[src/rtl/hex_scroll_pkg.sv]
// Shared constants for the HEX3..HEX0 glyph rotation sequencer.
//   GLYPH_*   : active-low 7-seg codes, element 0 = segment a
//   SEG_BLANK : all segments off
//   ST_*      : sequencer state encoding
//   glyph_idx_t : 2-bit glyph index (0=A, 1=G, 2=P, 3=F)
package hex_scroll_pkg;

  typedef logic [1:0] glyph_idx_t;

  localparam logic [0:6] GLYPH_A   = 7'b0001000;
  localparam logic [0:6] GLYPH_G   = 7'b0100001;
  localparam logic [0:6] GLYPH_P   = 7'b0011000;
  localparam logic [0:6] GLYPH_F   = 7'b0111000;
  localparam logic [0:6] SEG_BLANK = 7'b1111111;

  localparam logic [1:0] ST_IDLE  = 2'd0;
  localparam logic [1:0] ST_RUN   = 2'd1;
  localparam logic [1:0] ST_BLANK = 2'd2;

endpackage

[src/rtl/hex_glyph_rom.sv]
// Combinational glyph lookup: 2-bit glyph index to active-low segments.
//   idx : glyph index (0=A, 1=G, 2=P, 3=F)
//   seg : active-low segments, element 0 = segment a
module hex_glyph_rom
  import hex_scroll_pkg::*;
(
  input  glyph_idx_t idx,
  output logic [0:6] seg
);

  always_comb begin
    case (idx)
      2'd0:    seg = GLYPH_A;
      2'd1:    seg = GLYPH_G;
      2'd2:    seg = GLYPH_P;
      default: seg = GLYPH_F;
    endcase
  end

endmodule

[src/rtl/hex_scroll_ctrl.sv]
// Sequencer for the four-digit A/G/P/F rotation on HEX3..HEX0.
// The phase advances from a prescaled tick (run=1) or from a synchronized
// rising edge of the step button; blank turns all digits off and freezes it.
//   CLOCK_50  : system clock        reset : synchronous, active-high
//   run       : 1 = auto-scroll     dir   : 0 = phase+1, 1 = phase-1
//   step      : async button        blank : 1 = digits off, frozen
//   HEX0..3   : registered active-low segments, element 0 = seg a
//   phase     : registered phase    tick  : one-cycle pulse per auto advance
//
// state    | meaning
// ST_IDLE  | no auto-scroll, prescaler held 0, step pulses advance
// ST_RUN   | prescaler counts 0..DIV-1, tick advances at DIV-1
// ST_BLANK | digits off, phase and prescaler frozen, steps ignored
module hex_scroll_ctrl
  import hex_scroll_pkg::*;
#(
  parameter int CLK_HZ  = 50_000_000,
  parameter int STEP_HZ = 2
) (
  input  logic       CLOCK_50,
  input  logic       reset,
  input  logic       run,
  input  logic       dir,
  input  logic       step,
  input  logic       blank,
  output logic [0:6] HEX0,
  output logic [0:6] HEX1,
  output logic [0:6] HEX2,
  output logic [0:6] HEX3,
  output logic [1:0] phase,
  output logic       tick
);

  localparam int DIV = CLK_HZ / STEP_HZ;
  localparam int PW  = (DIV > 1) ? $clog2(DIV) : 1;
  localparam logic [PW-1:0] PRE_LAST = PW'(DIV - 1);

  logic [1:0]    state, state_nxt;
  logic [PW-1:0] prescaler, pre_nxt;
  logic [1:0]    phase_nxt;
  logic          tick_nxt;
  logic          advance;
  logic          step_s1, step_s2, step_s3;
  logic          step_pulse;
  logic          hex_blank;
  glyph_idx_t    idx [4];
  logic [0:6]    seg [4];

  assign step_pulse = step_s2 & ~step_s3;

  always_comb begin
    state_nxt = state;
    pre_nxt   = '0;
    tick_nxt  = 1'b0;
    advance   = 1'b0;
    case (state)
      ST_BLANK: begin
        if (!blank) state_nxt = run ? ST_RUN : ST_IDLE;
      end
      ST_RUN: begin
        if (blank) begin
          state_nxt = ST_BLANK;
        end else if (!run) begin
          state_nxt = ST_IDLE;
          advance   = step_pulse;
        end else begin
          tick_nxt = (prescaler == PRE_LAST);
          // A coincident step and tick merge into one advance; both restart the count.
          advance  = step_pulse | tick_nxt;
          pre_nxt  = advance ? '0 : prescaler + PW'(1);
        end
      end
      default: begin
        if (blank) begin
          state_nxt = ST_BLANK;
        end else begin
          advance   = step_pulse;
          state_nxt = run ? ST_RUN : ST_IDLE;
        end
      end
    endcase
    phase_nxt = phase;
    if (advance) phase_nxt = dir ? phase - 2'd1 : phase + 2'd1;
  end

  assign hex_blank = (state_nxt == ST_BLANK);

  // Digits decode from next-phase so HEX and phase update on the same edge.
  for (genvar i = 0; i < 4; i++) begin : g_digit
    assign idx[i] = glyph_idx_t'(2'(i) - phase_nxt);
    hex_glyph_rom u_rom (
      .idx (idx[i]),
      .seg (seg[i])
    );
  end

  always_ff @(posedge CLOCK_50) begin
    if (reset) begin
      state     <= ST_IDLE;
      prescaler <= '0;
      phase     <= 2'd0;
      tick      <= 1'b0;
      step_s1   <= 1'b1;
      step_s2   <= 1'b1;
      step_s3   <= 1'b1;
      HEX0      <= GLYPH_A;
      HEX1      <= GLYPH_G;
      HEX2      <= GLYPH_P;
      HEX3      <= GLYPH_F;
    end else begin
      state     <= state_nxt;
      prescaler <= pre_nxt;
      phase     <= phase_nxt;
      tick      <= tick_nxt;
      step_s1   <= step;
      step_s2   <= step_s1;
      step_s3   <= step_s2;
      HEX0      <= hex_blank ? SEG_BLANK : seg[0];
      HEX1      <= hex_blank ? SEG_BLANK : seg[1];
      HEX2      <= hex_blank ? SEG_BLANK : seg[2];
      HEX3      <= hex_blank ? SEG_BLANK : seg[3];
    end
  end

endmodule

[config.mk]
export PLATFORM = asap7
export DESIGN_NAME = hex_scroll_ctrl
export DESIGN_NICKNAME = d
export VERILOG_FILES = /design/src/rtl/hex_scroll_pkg.sv /design/src/rtl/hex_glyph_rom.sv /design/src/rtl/hex_scroll_ctrl.sv
export SDC_FILE = /design/constraint.sdc
export NUM_CORES = 1
export LEC_CHECK = 0
export ABC_AREA = 0
export BUFFER_PORTS_ARGS = -buffer_cell BUFx4_ASAP7_75t_R
export CORE_ASPECT_RATIO = 0.8
export CORE_UTILIZATION = 57
export CORNER = TC
export DETAILED_ROUTE_END_ITERATION = 12
export HOLD_SLACK_MARGIN = 12.0
export PLACE_DENSITY = 0.77
export SLEW_MARGIN = 10
export SYNTH_ARGS = -nofsm -noshare
export SYNTH_HDL_FRONTEND = slang
export SYNTH_SLANG_ARGS = --single-unit
[constraint.sdc]
# times in ps, capacitances in fF
create_clock -name CLOCK_50 -period 370 [get_ports CLOCK_50]
set_clock_uncertainty 5 [all_clocks]
set_input_delay 74 -clock CLOCK_50 [delete_from_list [all_inputs] [get_ports CLOCK_50]]
set_output_delay 74 -clock CLOCK_50 [all_outputs]
set_load 2 [all_outputs]
Yosys cells after proc, flatten, opt, wreduce, memory -nomap -nowiden
Index checks and enable logic that the tools add are counted.
{"block": "totals", "ram_bits": 0, "mem_bits_ro": 0, "latchBits": 0, "word_cells": 66, "input_bits": 6, "n_memories": 0, "output_inout_bits": 31, "regBits": 61}
{"block": "op_classes", "n_div": 0, "shift": 0, "mux": 20, "n_reduce_logical": 7, "bitwise": 5, "magnitude_cmp": 0, "add_sub_neg": 7, "eq_ne": 12, "multipliers": 0}
{"cell": "$pmux 6 s3", "n": 4}
{"cell": "$mux 7", "n": 4}
{"cell": "$add 25x1->25 const B", "n": 1}
{"cell": "$eq 25x25->1 const B", "n": 1}
{"cell": "$eq 2x2->1 const B", "n": 6}
{"cell": "$mux 2", "n": 6}
{"cell": "$eq 2x1->1 const B", "n": 5}
{"cell": "$logic_not 2->1", "n": 4}
{"cell": "$reduce_or 5->1", "n": 1}
{"cell": "$mux 1", "n": 4}
{"cell": "$pmux 2 s2", "n": 1}
{"cell": "$reduce_or 4->1", "n": 1}
{"cell": "$sub 1x2->2 const A", "n": 2}
{"cell": "$sub 2x2->2 const A", "n": 2}
{"cell": "$not 1->1", "n": 3}
{"cell": "$add 2x1->2 const B", "n": 1}
{"cell": "$pmux 1 s2", "n": 1}
{"cell": "$reduce_or 2->1", "n": 1}
{"cell": "$sub 2x1->2 const B", "n": 1}
{"cell": "$and 1x1->1", "n": 1}
{"cell": "$or 1x1->1", "n": 1}

Depth between registers and ports, before layout
Gate-level depths: netlist of run 1.
{"block": "logic_depth", "depth_word": 11, "depth_mapped": 8, "depth_no_buf": 6}

Modules after synthesis
From an unflattened synthesis of run 1, not the netlist that was laid out.
{"block": "hier_totals", "hier_cells": 301, "hier_area_um2": 38.447}
{"mod": "hex_scroll_ctrl", "seq_area_each_um2": 17.788, "instances": 1, "cells_each": 265, "area_each_um2": 35.648}
{"mod": "hex_glyph_rom", "seq_area_each_um2": 0.000, "instances": 4, "cells_each": 9, "area_each_um2": 0.700}

Least setup slack after synthesis of run 1
Ideal clock, no wire load.
{"block": "synth_timing", "path_kind": "flip-flop to flip-flop", "from": "register prescaler[0]", "to": "register HEX1[3] (netlist bit)", "path_buffers": 0, "t_required_ps": 345.0, "t_arrival_ps": 319.3, "synth_period_minus_slack_ps": 344.3, "setup_time_ps": 20.0, "path_stages_with_launch": 7, "path_slack_ps": 25.7, "path_cell_list": "DFFHQNx1 > OR5x1 > OR2x6 > OR5x1 > AO221x1 > XNOR2x1 > OA31x2"}
{"block": "synth_between", "elab_chain_len": 10, "word_cells_on_any_way": 12, "classes_between": "add/sub: 1; eq/ne: 3; mux: 6; bitwise: 1; reduce/logical: 1"}
{"item": "start: declaration", "line": "hex_scroll_ctrl.sv:39", "text": "logic [PW-1:0] prescaler, pre_nxt;"}
{"item": "start signal: assignment", "line": "hex_scroll_ctrl.sv:112", "text": "prescaler <= pre_nxt;"}
{"item": "$eq 25x25->1 (*)", "line": "hex_scroll_ctrl.sv:67", "text": "tick_nxt = (prescaler == PRE_LAST);"}
{"item": "$or 1x1->1 (*)", "line": "hex_scroll_ctrl.sv:69", "text": "advance = step_pulse | tick_nxt;"}
{"item": "$mux 1 (*)", "line": "hex_scroll_ctrl.sv:63", "text": "end else if (!run) begin"}
{"item": "$mux 1 (*)", "line": "hex_scroll_ctrl.sv:61", "text": "if (blank) begin"}
{"item": "$pmux 1 s2 (*)", "line": "hex_scroll_ctrl.sv:56", "text": "case (state)"}
{"item": "$mux 2 (*)", "line": "hex_scroll_ctrl.sv:83", "text": "if (advance) phase_nxt = dir ? phase - 2'd1 : phase + 2'd1;"}
{"item": "$sub 1x2->2 (*)", "line": "hex_scroll_ctrl.sv:90", "text": "assign idx[i] = glyph_idx_t'(2'(i) - phase_nxt);"}
{"item": "$eq 2x2->1 (tied with other cells)", "line": "hex_glyph_rom.sv:12", "text": "case (idx)"}
{"item": "$pmux 6 s3 (*)", "line": "hex_glyph_rom.sv:12"}
{"item": "$mux 7 (*)", "line": "hex_scroll_ctrl.sv:119", "text": "HEX1 <= hex_blank ? SEG_BLANK : seg[1];"}
{"item": "end signal: assignment", "line": "hex_scroll_ctrl.sv:119"}
{"item": "end: declaration", "line": "hex_scroll_ctrl.sv:27", "text": "output logic [0:6] HEX1,"}
Mark *: on every way between the ends. The rest lies on a longest branch, timed or not.
A chain may end at the register's enable or synchronous reset.

Final worst setup path of run 1
{"block": "layout_timing", "from": "register prescaler[1]", "to": "register HEX1[3] (netlist bit)"}
The elaborated chain is that of the path after synthesis.

==> results of run 1 <==
[metrics by stage]
step	cell area, um^2	std cells	setup slack (ps)	utilization [%]	hold slack (ps)
5_1_grt	35.9	316	18.7	67.5	31.2
3_3_place_gp	35.2	308	33.3	66.3	42.5
2_1_floorplan	31.1	238	25.7	-	40.7
6_report	35.9	316	26.4	67.5	33.5
4_1_cts	35.9	316	26.9	67.5	32.6
3_5_place_dp	35.2	308	30.1	66.3	41.8
[registers in the layout, summed over array words and instances (netlist names), 2 cells and up]
register	cells
HEX0	4
HEX1	4
HEX2	4
HEX3	3
phase	2
prescaler	25
[power by group through the flow]
stage	registers, uW	logic [uW]	clock network (uW)
finish	152	21.5	72.1
global route	152	22.4	76.8
CTS	152	21.7	72.9
detailed placement	159	21.7	0
global placement	159	21.6	0
floorplan	159	14.4	0
[worst min-delay path by stage]
stage,depth (start not counted),to,slack [ps],from
final,2,state[0]$_SDFF_PP0_,33,run
after global routing,2,state[0]$_SDFF_PP0_,31,run
after CTS,2,state[0]$_SDFF_PP0_,33,run
after detailed placement,1,step_s2$_SDFF_PP1_,42,step_s1$_SDFF_PP1_
after global placement,1,step_s2$_SDFF_PP1_,43,step_s1$_SDFF_PP1_
after floorplan,1,step_s2$_SDFF_PP1_,41,step_s1$_SDFF_PP1_
[cell type report]
class,instances,area [um^2]
Inverter,28,1.22
Tap cell,48,1.40
Clock buffer,8,0.671
Multi-Input combinational cell,141,14.5
Fill cell,261,17.3
Timing Repair Buffer,44,4.37
Sequential cell,47,13.7
[synth_stat cells, drive strengths merged]
master / n
OR3: 13
AO31: 1
NAND3: 1
DFFHQN: 47
INV: 28
OR4: 9
AO21: 4
AOI211: 1
OA21: 3
BUF: 22
OR5: 4
OAI21: 5
AND3: 24
NAND2: 23
AO211: 1
XOR2: 5
AO221: 2
AND4: 4
OA211: 2
AND2: 13
AND5: 1
NOR2: 4
OA31: 1
XNOR2: 6
OR2: 14
[metal layers]
metal / wire, um / track usage [%] / vias up
M1: - / - / 826
M4: 63 / 3.11 / 14
M7: 0 / 0 / -
M6: 0 / 0 / 0
M2: 212 / 18.4 / 997
M3: 188 / 10.6 / 112
M5: 6 / 1.37 / 0
[cells in the final DEF (no fill, tap or decap), types with 6 or more instances in the layout]
| master | synthesis | layout |
|---|---|---|
| AND3x1 | 24 | 24 |
| BUFx4 | 0 | 36 |
| NAND2x1 | 23 | 23 |
| DFFHQNx1 | 47 | 47 |
| INVx1 | 28 | 28 |
| AND2x2 | 13 | 13 |
| OR3x1 | 13 | 13 |
| BUFx2 | 22 | 6 |
| OR4x1 | 9 | 9 |
| BUFx3 | 0 | 8 |
| OR2x2 | 13 | 13 |
[kinds of logic (layout without fill, tap and decap cells)]
family                    count (synthesis)  count (layout)  synth area share [%]
and+or+nand+nor                         110             110                  32.6
DFF                                      47              47                  44.1
AOI/OAI and AO/OA                        20              20                  8.45
buffers and inverters                    50              80                  9.10
xor gates and xnor gates                 11              11                  5.77
[critical path: stages (launching register included)]
cell and delay [ps]:
DFFHQNx1 71, OR5x1 54, OR2x6 32, OR5x1 54
AO221x1 45, XNOR2x1 32, OA31x2 38
==> metrics.cfg, run 1 <==
[status]
outcome=finished clean

[synthesis]
synth_warnings=1
synth.distinct_cells=27
ys_ff_latch=47
synth_fp_nets=244
yosys.area.top_type=DFFHQNx1
synth.avg_cell_area_um2=0.131
yosys-top-cells-area=DFFHQNx1 44%, AND3x1 6.8%, NAND2x1 6.5%, BUFx2 5.2%, INVx1 3.9%
synth-seq-area-share_pct=44.1
syn_area_um2=31.1
syn_inst=238
synth_top_area_share_pct=44.1

[timing]
setup_tns_ps=0
rsz0062_at_grt=no
hold_viol=0
finalMaxSlewViolations=0
finalSetupViolCount=0
max_freq_mhz=2910
fin_crit_sh_pct=92.9
relSlewSlack_pct=73.8
worstMarginPinSlew_ps=84.0
period_minus_slack_ps=344

[pwr]
max-vdd-ir-drop_v=0.00152
p_seq_share_pct=61.9
p_clk_share_pct=29.3
leakagePower_uw=0.0348
p_per_area_nw_per_um2=6840
power_switching_uw=57.0
p_sw_share_pct=23.2
p_comb_share_pct=8.8
p_int_uw=189
p_total_uw=246

[clocking]
path_clk_slew_ps=40
cts_buffers=5
ctsResizeCount=0
tritoncts=done
clock-sinks=47
htreeDepth=2
cts_buffer_depth=2
post-cts-setup-buffer-count=0
cts_root_buf=BUFx2
clock_latency_ps=55
cts-hold-fix-buffers=0

[placed_design]
hpwl_um=362
portBuffers=36
gp_congestion=0.518

[floorplan]
die_x_um=10.3
io_pins=37
start_util_pct=58.4
fp.dieArea_um2=88.2
core_area_um2=53.2
rows=24
die_h_um=8.60

[final_layout]
area_delta_synth_final_pct=15.6
n_antenna_cell=0
drive_gt1_share_pct=35.8
fin_nets=273

[worst_setup_path]
worstReg2RegEnd=HEX1[3]$_SDFF_PP0_
end_kind=flip-flop
reg2reg_depth=6
cp_max_fo=6
endpoint=HEX1[3]$_SDFF_PP0_
start_kind=flip-flop
timing.rr.start=prescaler[1]$_SDFF_PP0_
startpoint=prescaler[1]$_SDFF_PP0_
critPathRequiredTime_ps=409
path_class=flip-flop to flip-flop
arrival_ps=382
rrSetupSlack_ps=26

[drt]
first_iter_violations=43
vias_per_cell=6.17
vias=1949
dr.pass1.iters=3
final_antenna_net_count=0
routedWlPerCell_um=1.49
drt_wl_total_um=471
route.detailed.drc=0

[global_routing]
overflow=0
track_usage_pct=6.76
grt_pass1_vias=1810
grt_first_pass_wirelength_um=776
grt_max_degree=25

[run]
maxCapViolCount=0

[hold_path]
hp-class=input port to flip-flop

(Power assumes the default switching activity.)
==> run 2: changes to the inputs <==
--- a/config.mk
+++ b/config.mk
@@ -8,11 +8,11 @@
 export ABC_AREA = 0
 export BUFFER_PORTS_ARGS = -buffer_cell BUFx4_ASAP7_75t_R
 export CORE_ASPECT_RATIO = 0.8
-export CORE_UTILIZATION = 57
+export CORE_UTILIZATION = 47
 export CORNER = TC
 export DETAILED_ROUTE_END_ITERATION = 12
 export HOLD_SLACK_MARGIN = 12.0
-export PLACE_DENSITY = 0.77
+export PLACE_DENSITY = 0.65
 export SLEW_MARGIN = 10
 export SYNTH_ARGS = -nofsm -noshare
 export SYNTH_HDL_FRONTEND = slang
==> metrics.cfg, run 2 (same netlist as run 1, synthesis figures left out) <==
[status]
outcome=finished clean

[worst_setup_path]
worstReg2RegEnd=HEX2[3]$_SDFF_PP1_
path_class=flip-flop to flip-flop
start_kind=flip-flop
arrival_ps=393
rrSetupSlack_ps=27
timing.rr.start=prescaler[20]$_SDFF_PP0_
end_kind=flip-flop
reg2reg_depth=6
endpoint=HEX2[3]$_SDFF_PP1_
cp_max_fo=6
critPathRequiredTime_ps=421
startpoint=prescaler[20]$_SDFF_PP0_

[final_layout]
multi_input_area_um2=14.5
mostFrequentLayoutCells=47 x DFFHQNx1, 36 x BUFx4, 28 x INVx1, 24 x AND3x1, 23 x NAND2x1
drive_gt1_share_pct=36.1
n_antenna_cell=0
top_register=prescaler
fin_nets=274
n_fill_cell=306
regArea_um2=13.7
largest_register_ffs=25
final_common_cell=DFFHQNx1
area_delta_synth_final_pct=16.5

[placed_design]
gp_congestion=0.528
portBuffers=36
hpwl_um=376

[drt]
route.detailed.drc=0
drt_wl_total_um=492
vias=1940
vias_per_cell=6.04
routedWlPerCell_um=1.53
dr.pass1.iters=4
final_antenna_net_count=0
first_iter_violations=57

[pwr]
p_sw_share_pct=23.2
p_per_area_nw_per_um2=6960
p_seq_share_pct=60.3
p_clk_share_pct=31.1
max-vdd-ir-drop_v=0.00151
power_switching_uw=58.6
leakagePower_uw=0.0352
p_int_uw=193
p_comb_share_pct=8.6

[clocking]
clock_latency_ps=57
cts_buffers=5
cts_root_buf=BUFx2
cts_buffer_depth=2
ctsResizeCount=0
cts-hold-fix-buffers=0
htreeDepth=2
tritoncts=done
post-cts-setup-buffer-count=0
path_clk_slew_ps=41
clock-sinks=47

[timing]
worstMarginPinSlew_ps=84.4
fin_crit_sh_pct=92.6
finalSetupViolCount=0
finalMaxSlewViolations=0
period_minus_slack_ps=343
hold_viol=0
setup_tns_ps=0
rsz0062_at_grt=no
max_freq_mhz=2920
whs_ps=33.3
relSlewSlack_pct=73.6

[run]
maxCapViolCount=0

[floorplan]
fp.dieArea_um2=103
start_util_pct=49.1
core_area_um2=63.3
io_pins=37
die_h_um=9.27
rows=26
die_x_um=11.1

[global_routing]
track_usage_pct=5.97
grt_pass1_vias=1747
grt_max_degree=25
grt_first_pass_wirelength_um=796
overflow=0

[hold_path]
min_from=run
hp-class=input port to flip-flop

-- run 2: cell count changes in the layout (fill, tap and decap cells not counted) --
cell	change
INVx3	+1
BUFx10	+1
BUFx2	-1
BUFx3	+1
BUFx4f	-1
-- run 2: power groups by stage --
stage | clock (uW) | sequential (uW) | combinational (uW)
final | 78.4 | 152 | 21.7
after detailed placement | 0 | 159 | 21.9
after floorplan | 0 | 159 | 14.4
after CTS | 79.8 | 152 | 21.9
after global routing | 83.3 | 152 | 22.6
after global placement | 0 | 159 | 21.8
-- run 2: cell type report --
| type | instances | area share (%) |
|---|---|---|
| timing repair buffer | 45 | 12.3 |
| clock buffer | 7 | 1.89 |
| sequential | 47 | 37.9 |
| tap | 52 | 4.19 |
| inverter | 28 | 3.38 |
| clock inverter | 1 | 0.201 |
| multi-input combinational | 141 | 40.2 |
-- run 2: stage by stage --
| stage | util, % | power [uW] | worst slack (ps) | std cells | area, um^2 |
|---|---|---|---|---|---|
| floorplan | - | 173 | 25.7 | 238 | 31.1 |
| global placement | 56.0 | 181 | 33.4 | 313 | 35.4 |
| detailed placement | 56.0 | 181 | 29.0 | 313 | 35.4 |
| CTS | 57.2 | 254 | 27.5 | 321 | 36.2 |
| global route | 57.2 | 258 | 16.9 | 321 | 36.2 |
| finish | 57.2 | 252 | 27.5 | 321 | 36.2 |
-- run 2: worst min path at each step --
stage / endpoint / slack (ps) / cells after the start
2_1_floorplan: step_s2$_SDFF_PP1_ / 41 / 1
3_3_place_gp: step_s2$_SDFF_PP1_ / 42 / 1
3_5_place_dp: step_s2$_SDFF_PP1_ / 42 / 1
4_1_cts: state[0]$_SDFF_PP0_ / 31 / 2
5_1_grt: state[0]$_SDFF_PP0_ / 30 / 2
6_report: state[0]$_SDFF_PP0_ / 33 / 2
-- run 2: worst max-delay path: stages, from the launching register on --
cell and delay [ps]:
DFFHQNx1 73, OR3x1 36, OR4x1 42, OR5x1 59
AO221x1 46, XNOR2x1 38, OR4x1 44
-- run 2: per-layer routing --
metal  routed length, um  global-route usage (%)  vias to the layer above
M3                   190                    9.22                       89
M4                    45                    2.12                       22
M2                   240                    16.0                     1000
M5                    16                    2.17                        0
M7                     0                       0                        -
M6                     0                       0                        0
M1                     -                       -                      829
